==> src/rtl/fifo_read_ctrl.sv <==
// fifo_read_ctrl: pops words from the FIFO storage into a registered valid/ready output,
// pulsing the occupancy counter's count-down input once per word popped.
module fifo_read_ctrl #(
    parameter int DATA_W = 8,
    parameter int PTR_W  = 2
) (
    input  logic              CLK,
    input  logic              FIFOREAD_RST,
    input  logic [PTR_W-1:0]  FIFOREAD_Count,
    input  logic              FIFOREAD_Inhibit,
    input  logic [DATA_W-1:0] FIFOREAD_MemData,
    output logic [PTR_W-1:0]  FIFOREAD_RdAddr,
    output logic              FIFOREAD_PopSignal,
    output logic [DATA_W-1:0] FIFOREAD_Data,
    output logic              FIFOREAD_Valid,
    input  logic              FIFOREAD_Ready
);
    typedef enum logic [1:0] {IDLE = 2'd0, SETTLE = 2'd1, HOLD = 2'd2} state_t;
    state_t state, nextState;
    logic nextValid, doPop, canPop;
    logic [PTR_W-1:0] nextAddr;
    logic [DATA_W-1:0] nextData;
    assign canPop = (FIFOREAD_Count != '0) && !FIFOREAD_Inhibit;
    // SETTLE never pops: the count it sees has not yet absorbed the previous pop.
    always_comb begin
        doPop = 1'b0;
        nextState = state;
        nextValid = FIFOREAD_Valid;
        case (state)
            IDLE: begin
                doPop = canPop;
                nextValid = 1'b0;
            end
            SETTLE: begin
                nextState = FIFOREAD_Ready ? IDLE : HOLD;
                nextValid = !FIFOREAD_Ready;
            end
            HOLD: begin
                doPop = FIFOREAD_Ready && canPop;
                nextState = FIFOREAD_Ready ? IDLE : HOLD;
                nextValid = !FIFOREAD_Ready;
            end
            default: begin
                nextState = IDLE;
                nextValid = 1'b0;
            end
        endcase
        if (doPop) begin
            nextState = SETTLE;
            nextValid = 1'b1;
        end
        nextAddr = doPop ? FIFOREAD_RdAddr + 1'b1 : FIFOREAD_RdAddr;
        nextData = doPop ? FIFOREAD_MemData : FIFOREAD_Data;
    end
    always_ff @(posedge CLK) begin
        if (FIFOREAD_RST) begin
            state <= IDLE;
            FIFOREAD_Valid <= 1'b0;
            FIFOREAD_PopSignal <= 1'b0;
            FIFOREAD_RdAddr <= '0;
            FIFOREAD_Data <= '0;
        end else begin
            state <= nextState;
            FIFOREAD_Valid <= nextValid;
            FIFOREAD_PopSignal <= doPop;
            FIFOREAD_RdAddr <= nextAddr;
            FIFOREAD_Data <= nextData;
        end
    end
endmodule

==> config.mk <==
export PLATFORM = ihp-sg13g2
export DESIGN_NAME = fifo_read_ctrl
export DESIGN_NICKNAME = d
export VERILOG_FILES = /design/src/rtl/fifo_read_ctrl.sv
export SDC_FILE = /design/constraint.sdc
export NUM_CORES = 1
export LEC_CHECK = 0
export ABC_AREA = 0
export BUFFER_PORTS_ARGS = -buffer_cell sg13g2_buf_2
export CAP_MARGIN = 20
export CORE_AREA = 24 24 87 90
export CTS_CLUSTER_SIZE = 5
export DETAILED_ROUTE_END_ITERATION = 10
export DIE_AREA = 0 0 111 114
export PLACE_DENSITY = 0.64
export SYNTH_ARGS = -nofsm -noshare
export SYNTH_HDL_FRONTEND = slang
export SYNTH_SLANG_ARGS = --single-unit
export TNS_END_PERCENT = 20
==> constraint.sdc <==
create_clock -name CLK -period 0.8 [get_ports CLK]
set_input_delay 0.04 -clock CLK [delete_from_list [all_inputs] [get_ports CLK]]
set_output_delay 0.04 -clock CLK [all_outputs]
set_load 0.1 [all_outputs]
==> results of run 1 <==
==> sequential cells by signal, summed over array words and instances (netlist names) <==
signal and flops:
FIFOREAD_RdAddr 2, state 2, FIFOREAD_PopSignal 1, FIFOREAD_Data 8, FIFOREAD_Valid 1
==> per-layer routing <==
metal   GRT usage  wire length [um]  vias to the layer above
Metal1          -                 -                      286
Metal4          0                 1                        0
Metal3     0.0432               978                        2
Metal5          0                 0                        -
Metal2     0.0756              1400                      197
==> layout make-up <==
type / count / area share
tie cells: 14 / 0.0620
multi-input cells: 40 / 0.292
inverters: 2 / 0.00775
repair buffers: 35 / 0.196
flip-flops and latches: 14 / 0.421
clock buffers: 4 / 0.0210
==> cell families after synthesis <==
| logic type | synth area share |
|---|---|
| buf+inv | 0.0405 |
| other cells | 0.00600 |
| simple gates | 0.211 |
| mux | 0.153 |
| xor+xnor | 0.0120 |
| compound gates | 0.0105 |
| flops | 0.567 |
==> per-stage QoR <==
step	cells	TNS, ps	hold slack, ps
floorplan	73	-273	106
global placement	103	-48.5	191
detailed placement	103	-345	193
CTS	108	-528	72.2
global route	109	-1220	67.6
finish	109	-477	73.5
==> worst paths after layout <==
check,from,end,cells after the start
setup / recovery,state[0]$_SDFFE_PP0P_,FIFOREAD_Data[7]$_SDFFE_PP0P_,4
hold / removal,FIFOREAD_RST,state[1]$_SDFFE_PP0N_,2
hold reg to reg,FIFOREAD_RdAddr[0]$_SDFFE_PP0P_,FIFOREAD_RdAddr[0]$_SDFFE_PP0P_,2
setup reg to reg,state[0]$_SDFFE_PP0P_,FIFOREAD_Data[7]$_SDFFE_PP0P_,4
==> what timing repair did <==
item / CTS / global route
setup buffers: 0 / 1
resized for setup: 2 / 0
setup endpoints to repair: 12 / 13
pin swaps: 0 / 3
hold endpoints to repair: 1 / 0
hold buffers: 1 / 0
==> cells in the final DEF, fill, tap and decap left out, drive strengths merged <==
| master | instances |
|---|---|
| a21o | 1 |
| and2 | 2 |
| buf | 38 |
| dfrbpq | 14 |
| dlygate4sd3 | 1 |
| inv | 2 |
| mux2 | 10 |
| nor2 | 4 |
| nor2b | 18 |
| nor3 | 2 |
| nor4 | 1 |
| or2 | 1 |
| tiehi | 14 |
| xnor2 | 1 |
==> power by group through the flow <==
stage               sequential (uW)  clock [uW]  combinational, uW
floorplan                      1160           0                102
global placement               1030           0                303
detailed placement             1030           0                308
CTS                            1010         237                314
global route                   1010         272                333
finish                         1010         226                313
==> critical path, stage by stage (launching register included) <==
cell	delay [ps]
sg13g2_dfrbpq_1	200
sg13g2_or2_1	120
sg13g2_nor3_2	130
sg13g2_buf_2	130
sg13g2_mux2_2	180
==> flow_results.org, run 1 <==
** Route
- WL final :: ~2.4 mm
- For this run, design rule violations remaining after detail routing come to 0.
- In this run, the number of DRC markers left after iteration 0 of detailed routing was 40.
- Dividing the detail-routed wire length by the instance count gives 21.8 um.
- Via density :: 4.45
- Final ANT Viol Nets :: 0
- For this block, the via count after detailed routing is a little under 500.
- For this run, the detailed router's first-pass iteration total came to 2.

** Finish
- Of the cells placed in the final design, the portion with a size suffix greater than 1 is 0.358.
- From synthesis to final layout, the design area changed by 35.4%.
- The finished cells cover 1640 um^2.
- Share of the core filled with cells :: 0.431
- Area taken by multi-input logic gates :: 479 um^2
- Fill cells :: approximately 250
- Layout net count :: 124
- Total inserted antenna cells :: 0
- Across the whole layout, storage elements account for 689 um^2.

** Pwr
- Maximum vdd ir drop :: 6.57 mV
- Net switching component of the power :: 351 uW
- Of the total power, the clock network draws 0.146.
- The share of total power dissipated in sequential elements is 0.651.
- Of the total power, the share spent switching nets is 0.227.
- Leakage Power :: 0.141 uW
- The completed layout was analyzed and its total power is between 1500 and 2000 uW.
- The internal portion of the total power is 1190 uW.
- Of the total power, combinational logic draws 0.203.
- Power spread over the standard cell area amounts to 942 nW/um^2.

** Global routing
- Global-route wire length before repair :: 3.77 mm
- Number of global-route vias before repair :: 564
- Antenna violations before repair :: 0
- Largest net degree at the start of global routing :: 9
- Total overflow reported by the global router :: 0
- In the global route stage, overall resource usage came out at 0.0286.

** Placement
- Sum of net half-perimeters after detailed placement :: 2.02 mm
- Area after DPL :: 1570 um^2
- Number of buffers added on ports :: 25
- Final estimated routing congestion in global placement :: 0.524
- Timing analysis after detailed placement gives a worst setup slack of -49.9 ps.

** STA
- Dividing the final minimum period by the clock period gives 1.08.
- Setup repair after global routing could not meet its margin everywhere.
- Headroom to the max-slew limit came out at 0.911.
- Derived from the worst setup path, the maximum achievable clock frequency is between 1000 and 1500 MHz.
- For the pin with the worst max-slew slack, the measured transition is 223 ps.
- Setup violations, final :: 9
- Final Max Slew Viols :: 0
- Max Clock Skew :: 3.92 ps
- Number of max-fanout violations in the final report :: 0
- The count of final hold-check violations is 0.
- Across all setup checks in the final design, the least slack found is -61.8 ps.
- The worst path in the final design needs a cycle of 862 ps, including I/O delays and setup.

** Floorplanning
- N_taps :: 0
- Overall die width :: 111 um
- Pin placement for this block handled 26 I/O pins.
- Overall die area :: 12,700 um^2
- Placeable core region :: 3800 um^2
- Effective utilization at floorplan :: 0.318
- The die is 114 um tall.
- Site row count :: 16

** Outcome
- Violations in the final reports :: setup timing
- Outcome :: complete, but fails checks

** Synth
- Top_reg_cell synth :: sg13g2_dfrbpq_1
- Average cell area after synthesis :: 20.2 um^2
- Most repeated cell in the gate-level netlist after synthesis :: sg13g2_nor2b_1
- Cell types with the largest area share after synthesis :: sg13g2_dfrbpq_1 57%, sg13g2_nor2b_1 13%, sg13g2_mux2_1 12%
- Distinct cell type count of the synthesized netlist :: 16
- Post-Synthesis Cells :: 60
- Flip-flop and latch count after synthesis :: 14
- Total standard cell area after synthesis :: 1210 um^2
- Synth Warn # :: 1
- The synthesized design spends more area on one cell type than any other, namely sg13g2_dfrbpq_1.
- Most instantiated cells after synthesis :: 18 x sg13g2_nor2b_1, 14 x sg13g2_dfrbpq_1, 8 x sg13g2_mux2_1, 4 x sg13g2_nor2_1
- Area fraction of the dominant cell type after synthesis :: 0.567
- For this run, the register share of the synthesized area comes to 0.567.

** Clock tree
- Clock slew seen by the registers of the worst setup and hold paths :: 80 ps
- The clock reaches the later pin of the worst-skew pair after approximately 170 ps.
- CTS built an H-tree with a depth of 1.
- TritonCTS built the clock tree.
- Clock tree buffer depth :: 2
- Clock tree synthesis found a total of 14 sinks.
- Clock tree synthesis inserted a total of 3 buffers.
- Clock Root Buffer :: sg13g2_buf_2

** Hold path
- Worst min-delay path class :: in -> reg

** Worst setup path
- Along the worst path, the maximum fanout reaches 3.
- Reg-to-reg setup timing slack :: -60 ps
- Critical path startpoint category :: flip-flop
- CP endpoint kind :: flip-flop
- Worst Setup Path Type :: reg -> reg
- STA puts the critical path data arrival time at 930 ps.
- Required time of the worst setup path :: 860 ps

** Run
- Across the run, the number of max-cap violations was 0.
Power figures use the tool's default switching activity.
==> inputs of run 2 (changes only) <==
--- a/config.mk
+++ b/config.mk
@@ -9,6 +9,7 @@
 export BUFFER_PORTS_ARGS = -buffer_cell sg13g2_buf_2
 export CAP_MARGIN = 20
 export CORE_AREA = 24 24 87 90
+export CTS_BUF_LIST = sg13g2_buf_4 sg13g2_buf_8
 export CTS_CLUSTER_SIZE = 5
 export DETAILED_ROUTE_END_ITERATION = 10
 export DIE_AREA = 0 0 111 114
==> run 2 against run 1 <==
The flow still finishes with violations (setup timing); die area stayed put; critical path depth stayed put; clock skew is 0.84 ps lower; combinational power hardly changed; wire length hardly changed; critical path type unchanged; critical endpoint unchanged.
==> flow_results.org, run 2 (synthesis results as in run 1) <==
** Pwr
- For this design the static power due to leakage is 0.140 uW.
- VDD sags by at most around 6.8 mV.
- Int Pwr :: 1250 uW
- The analysis attributes to net switching a power of 357 uW.
- PwrDens :: 974 nW/um^2
- Summing internal, switching and leakage power gives around 1600 uW.
- Proportion of power drawn by the clock network :: 0.177
- The share of total power dissipated in sequential elements is 0.629.
- Switching share of power :: 0.221
- The share of total power dissipated in combinational logic is 0.194.

** Finish
- Largest registers in the final layout :: FIFOREAD_Data (8), FIFOREAD_RdAddr (2), state (2)
- Area grow syn2layout :: 36.6%
- Max reg flops :: 8
- Total inserted antenna cells :: 0
- In the layout the commonest cells are 28 x sg13g2_buf_2, 18 x sg13g2_nor2b_1, 14 x sg13g2_tiehi.
- Ranked by flip-flop count, first place goes to FIFOREAD_Data.
- Final Cell Area :: 1650 um^2
- Share of cells above drive strength 1 :: 0.358
- After the last flow step, the layout net total stands at around 120.
- Share of the core filled with cells :: 0.435
- Commonest non-fill, non-tap cell in the layout :: sg13g2_buf_2

** Placement
- Detailed placement finished with a half-perimeter wire length of slightly above 2 mm.
- Number of buffers added on ports :: 25
- In this run the cell area measured after placement is 1570 um^2.
- At the end of routability-driven placement, the weighted congestion stood at 0.524.

** Clock tree
- Clock sink total :: 14
- Clock-pin slew was measured on the worst setup and hold paths at 50 ps.
- TritonCTS built the clock tree.
- The root buffer cell chosen for the clock tree is sg13g2_buf_4.
- In this run the number of H-tree levels came out at 1.
- Cts bufs inserted :: 3
- At the later pin of the worst-skew pair, clock insertion delay measures approximately 170 ps.
- Clock tree buffer depth :: 2

** STA
- The number of max-fanout violations in the final report came to 0.
- For the pin with the worst max-slew slack, the measured transition is 223 ps.
- Unrepaired setup endpoints after global routing :: yes
- Period utilisation layout :: 1.07
- Max Clock Skew :: ~3 ps
- Post-layout min period :: 853 ps
- Setup violations remaining at the end of the flow were counted as 9.
- The final count of pins violating max slew came to 0.
- The count of final hold-check violations came to 0.
- In this run the tightest slew margin relative to its limit is 0.911.
- Across all setup checks in the final design, the least slack found is -52.9 ps.
- Derived from the worst setup path, the maximum achievable clock frequency is approximately 1200 MHz.

** Floorplanning
- The die covers 12,700 um^2.
- Site row count :: 16
- Tap insertion was completed with 0 tapcells.
- Effective utilization at floorplan :: 0.318
- Overall die width :: 111 um
- 26 I/O pins were placed.
- Height of the die :: 114 um
- After floorplanning, the core was sized to cover 3800 um^2.

** Worst setup path
- Arrival time worst endpoint :: 910 ps
- Worst Setup Path Type :: reg -> reg
- CP endpoint kind :: flip-flop
- On the worst path, the slowest cell contributes a delay of between 150 and 200 ps.
- Maximum net fanout on the critical path :: 3
- STA classifies the critical path startpoint as a flip-flop.
- For the worst setup path, the data required time is 860 ps.
- The slowest stage of the critical path is the sg13g2_dfrbpq_1 cell.
- Traced cell by cell, the critical path runs through or2_1 > nor3_2 > buf_2 > mux2_2.

** Route
- Number of optimization iterations in the first detailed-route pass :: 2
- Using the TritonRoute via totals, the vias-per-cell ratio works out to 4.47.
- WL final :: 2.38 mm
- In the routed design, unresolved DRC markers number 0.
- The routed layout has 487 vias.
- The detailed router finished its first iteration with 38 violations.
- After detailed routing, the average wire length per cell comes to roughly 22 um.
- The count of nets left with antenna violations once routing finished came out at 0.

** Global routing
- Global-route wire length before repair :: 3.77 mm
- The number of global-route vias before repair is 562.
- The total overflow left after global routing is 0.
- Largest net degree at the start of global routing :: 9
- Global-route total usage across every layer :: 0.0283
- Antenna violations before repair :: 0

** Run
- Max-cap violations in this run came to 0.

** Outcome
- Outcome :: complete, but fails checks
- The final reports fail on setup timing.

** Hold path
- Worst min-delay path class :: in -> reg
run 2: critical path, delay by kind of cell (launching register included):
kind | cells | cell delay (ps)
buffers and inverters | 1 | 130
flip-flops | 1 | 180
multiplexers | 1 | 180
AND/OR/NAND/NOR | 2 | 250
run 2: power by group through the flow:
stage               Clock [uW]  Sequential (uW)  Combinational, uW
floorplan                    0             1160                102
global placement             0             1030                303
detailed placement           0             1030                308
CTS                        295             1010                312
global route               329             1020                333
finish                     285             1010                313
run 2: final timing paths:
path	start	depth (start not counted)	slack, ps	endpoint
worst max-delay path	state[0]$_SDFFE_PP0P_	4	-50	FIFOREAD_Data[7]$_SDFFE_PP0P_
worst min-delay path	FIFOREAD_RST	2	80	state[1]$_SDFFE_PP0N_
worst max register to register	state[0]$_SDFFE_PP0P_	4	-50	FIFOREAD_Data[7]$_SDFFE_PP0P_
worst min register to register	FIFOREAD_RdAddr[0]$_SDFFE_PP0P_	2	380	FIFOREAD_RdAddr[0]$_SDFFE_PP0P_
run 2: metrics by stage:
step / hold slack [ps] / setup WS (ps) / std cells / TNS (ps)
after CTS: 3.04 / -57.6 / 107 / -450
after global routing: 89.3 / -113 / 109 / -1080
after detailed placement: 193 / -49.9 / 103 / -345
final: 78.9 / -52.9 / 109 / -400
after floorplan: 106 / -39.5 / 73 / -273
after global placement: 191 / -13.1 / 103 / -48.5
run 2: timing repair:
action / in CTS / in global routing
hold endpoints to repair: 0 / 1
setup endpoints to repair: 10 / 13
pin swaps: 0 / 3
setup buffers: 0 / 1
resized for setup: 2 / 0
hold buffers: 0 / 1
run 2: per-layer routing:
metal	GRT usage	routed length, um	vias to the layer above
Metal3	0.0423	979	2
Metal4	0	1	0
Metal1	-	-	287
Metal2	0.0756	1400	198
Metal5	0	0	-
run 2: layout make-up:
class	instances	area (um^2)
Fill cell	247	2150
Timing Repair Buffer	35	321
Clock inverter	1	5.44
Clock buffer	3	43.5
Multi-Input combinational cell	40	479
Inverter	2	12.7
Sequential cell	14	689
Tie cell	14	102
==> inputs of run 3 (changes only) <==
--- a/config.mk
+++ b/config.mk
@@ -14,6 +14,7 @@
 export DETAILED_ROUTE_END_ITERATION = 10
 export DIE_AREA = 0 0 111 114
 export PLACE_DENSITY = 0.64
+export SKIP_LAST_GASP = 1
 export SYNTH_ARGS = -nofsm -noshare
 export SYNTH_HDL_FRONTEND = slang
 export SYNTH_SLANG_ARGS = --single-unit
==> run 3 against run 2 <==
The run still ends with setup timing unresolved; global-route usage is the same; sequential share of layout area is the same; clock skew is the same; clock power is essentially flat; sequential power is essentially flat; core utilization is the same; wire length is the same; power is essentially flat; die area is the same; critical path depth is the same; final area is the same; largest cell class unchanged; via count is the same.
==> flow_results.org, run 3 (synthesis results as in run 1) <==
** Outcome
- The run finished, with violations left.
- The final reports fail on setup timing.

** Clock tree
- Counting every sink on the clock net gives 14.
- Cts bufs inserted :: 3
- At the later pin of the worst-skew pair, clock insertion delay measures 170 ps.
- CTS tree :: built
- The tree is rooted in a sg13g2_buf_4.
- Clock slew seen by the registers of the worst setup and hold paths :: ~50 ps
- Clock tree buffer depth :: 2
- Level count of the clock H-tree :: 1

** Route
- Via density :: 4.47
- The detailed router finished its first iteration with 31 violations.
- Metal4 layer wire length in the routed design :: 1 um
- DRC violations left :: 0
- After detailed routing, the wire length on Metal2 is around 1.4 mm.
- Wire segments on Metal3 add up to 979 um in the final route.
- The routed layout has 487 vias.
- Number of optimization iterations in the first detailed-route pass :: 2
- Final ANT Viol Nets :: 0
- Wire length per cell :: 21.8 um
- WL final :: 2.38 mm

** STA
- Number of max-fanout violations in the final report :: 0
- Max_slew headroom :: 0.911
- The final count of pins violating max slew was 0.
- The count of final hold-check violations was 0.
- For this run, the top clock speed supported by timing is 1170 MHz.
- For the pin with the worst max-slew slack, the measured transition is 223 ps.
- Post-layout min period :: 853 ps
- Unrepaired setup endpoints after global routing :: yes
- Setup slack on the critical path of the routed design comes to -52.9 ps.
- Between clock sinks in the finished design, the worst skew comes to 3.08 ps.
- Setup violations, final :: 9
- Period utilisation layout :: 1.07

** Pwr
- PwrDens :: about 1000 nW/um^2
- IR analysis of the VDD net gives a maximum drop of 6.81 mV.
- Leakage Power :: 0.140 uW

** Finish
- In the final layout, the share of cells above drive strength 1 is 0.358.
- The number of antenna diodes in the final layout is 0.
- Register with the most flip-flops :: FIFOREAD_Data
- The net count of the finished layout is around 120.
- Commonest non-fill, non-tap cells in the layout :: 28 x sg13g2_buf_2, 18 x sg13g2_nor2b_1, 14 x sg13g2_tiehi
- Fill cells :: 247
- Largest registers in the final layout :: FIFOREAD_Data (8), FIFOREAD_RdAddr (2), state (2)
- Max reg flops :: 8
- Once layout is complete, the utilization of the core stands at 0.435.
- Leaving out fill and tap cells, the most frequent cell in the layout is sg13g2_buf_2.
- Area grow syn2layout :: 36.6%

** Worst setup path
- Maximum net fanout on the critical path :: 3
- The worst setup path is launched from a flip-flop.
- STA classifies the critical path endpoint as a flip-flop.
- At the worst endpoint, the required time is 860 ps.
- Arrival time worst endpoint :: 910 ps
- The worst setup path is of the reg -> reg kind.

** Floorplanning
- The design received a total of 0 well taps at floorplan.
- Site row count :: 16
- Effective utilization at floorplan :: 0.318
- The die covers 12,700 um^2.
- Pin placement for this block handled 26 I/O pins.
- The total area inside the core boundary comes to 3800 um^2.
- The floorplan step set the die height to 114 um.
- Overall die width :: about 110 um

** Placement
- Final estimated routing congestion in global placement :: 0.524
- In this run the tool buffered the top-level ports with 25 buffer cells.
- Dpl ws :: -49.9 ps
- The wire-length estimate of the detail-placed layout is 2.02 mm.

** Global routing
- After global routing the overflow that remains totals 0.
- Antenna violations before repair :: 0
- Largest net degree at the start of global routing :: 9
- The number of global-route vias before repair is 562.
- The first global-routing pass estimated around 3.8 mm of wire.
- Global-route total usage across every layer :: 0.0283

** Hold path
- The worst hold path belongs to the class in -> reg.

** Run
- Number of violations of the max-capacitance limit :: 0
==> run 3: cell counts in the layout (fill, tap and decap cells not counted) <==
No cell type changed its count.
==> run 3: report_power, final <==
group | internal (uW) | switching (uW)
sequential | 1000 | 12.4
clock | 142 | 142
combinational | 111 | 202
==> run 3: critical path, cell delays in order (launching register included) <==
cell,delay (ps)
sg13g2_dfrbpq_1,180
sg13g2_or2_1,120
sg13g2_nor3_2,130
sg13g2_buf_2,130
sg13g2_mux2_2,180
==> run 3: metrics by stage <==
step | setup TNS (ps) | instances | power [uW] | instance area, um^2 | hold slack (ps)
after floorplan | -273 | 73 | 1260 | 1320 | 106
after global placement | -48.5 | 103 | 1330 | 1570 | 191
after detailed placement | -345 | 103 | 1340 | 1570 | 193
after CTS | -450 | 107 | 1620 | 1630 | 3.04
after global routing | -1090 | 109 | 1680 | 1650 | 89.3
final | -399 | 109 | 1610 | 1650 | 78.9
==> run 3: final timing paths <==
check	from	endpoint	slack (ps)	depth (start not counted)
hold / removal	FIFOREAD_RST	state[1]$_SDFFE_PP0N_	80	2
setup reg to reg	state[0]$_SDFFE_PP0P_	FIFOREAD_Data[7]$_SDFFE_PP0P_	-50	4
hold reg to reg	FIFOREAD_RdAddr[0]$_SDFFE_PP0P_	FIFOREAD_RdAddr[0]$_SDFFE_PP0P_	380	2
setup / recovery	state[0]$_SDFFE_PP0P_	FIFOREAD_Data[7]$_SDFFE_PP0P_	-50	4
==> run 3: final cells by class <==
type,count,area (um^2),share of cell area
tie cells,14,102,0.0615
repair buffers,35,321,0.194
clock buffers,3,43.5,0.0263
inverters,2,12.7,0.00768
multi-input cells,40,479,0.290
flip-flops and latches,14,689,0.417
clock inverters,1,5.44,0.00329
==> run 3: layer usage <==
metal,up-vias,share of wire,global-route usage
Metal2,198,0.59,0.0756
Metal3,2,0.41,0.0423
Metal4,0,0.00042,0
Metal5,-,0,0
Metal1,287,-,-
==> run 3: repair_timing <==
item                                    4_1_cts  5_1_grt
hold buffers                                  0        1
pin swaps                                     0        2
resized for setup                             2        0
endpoints found under the setup margin       10       13
setup buffers                                 0        1
hold endpoints to repair                      0        1
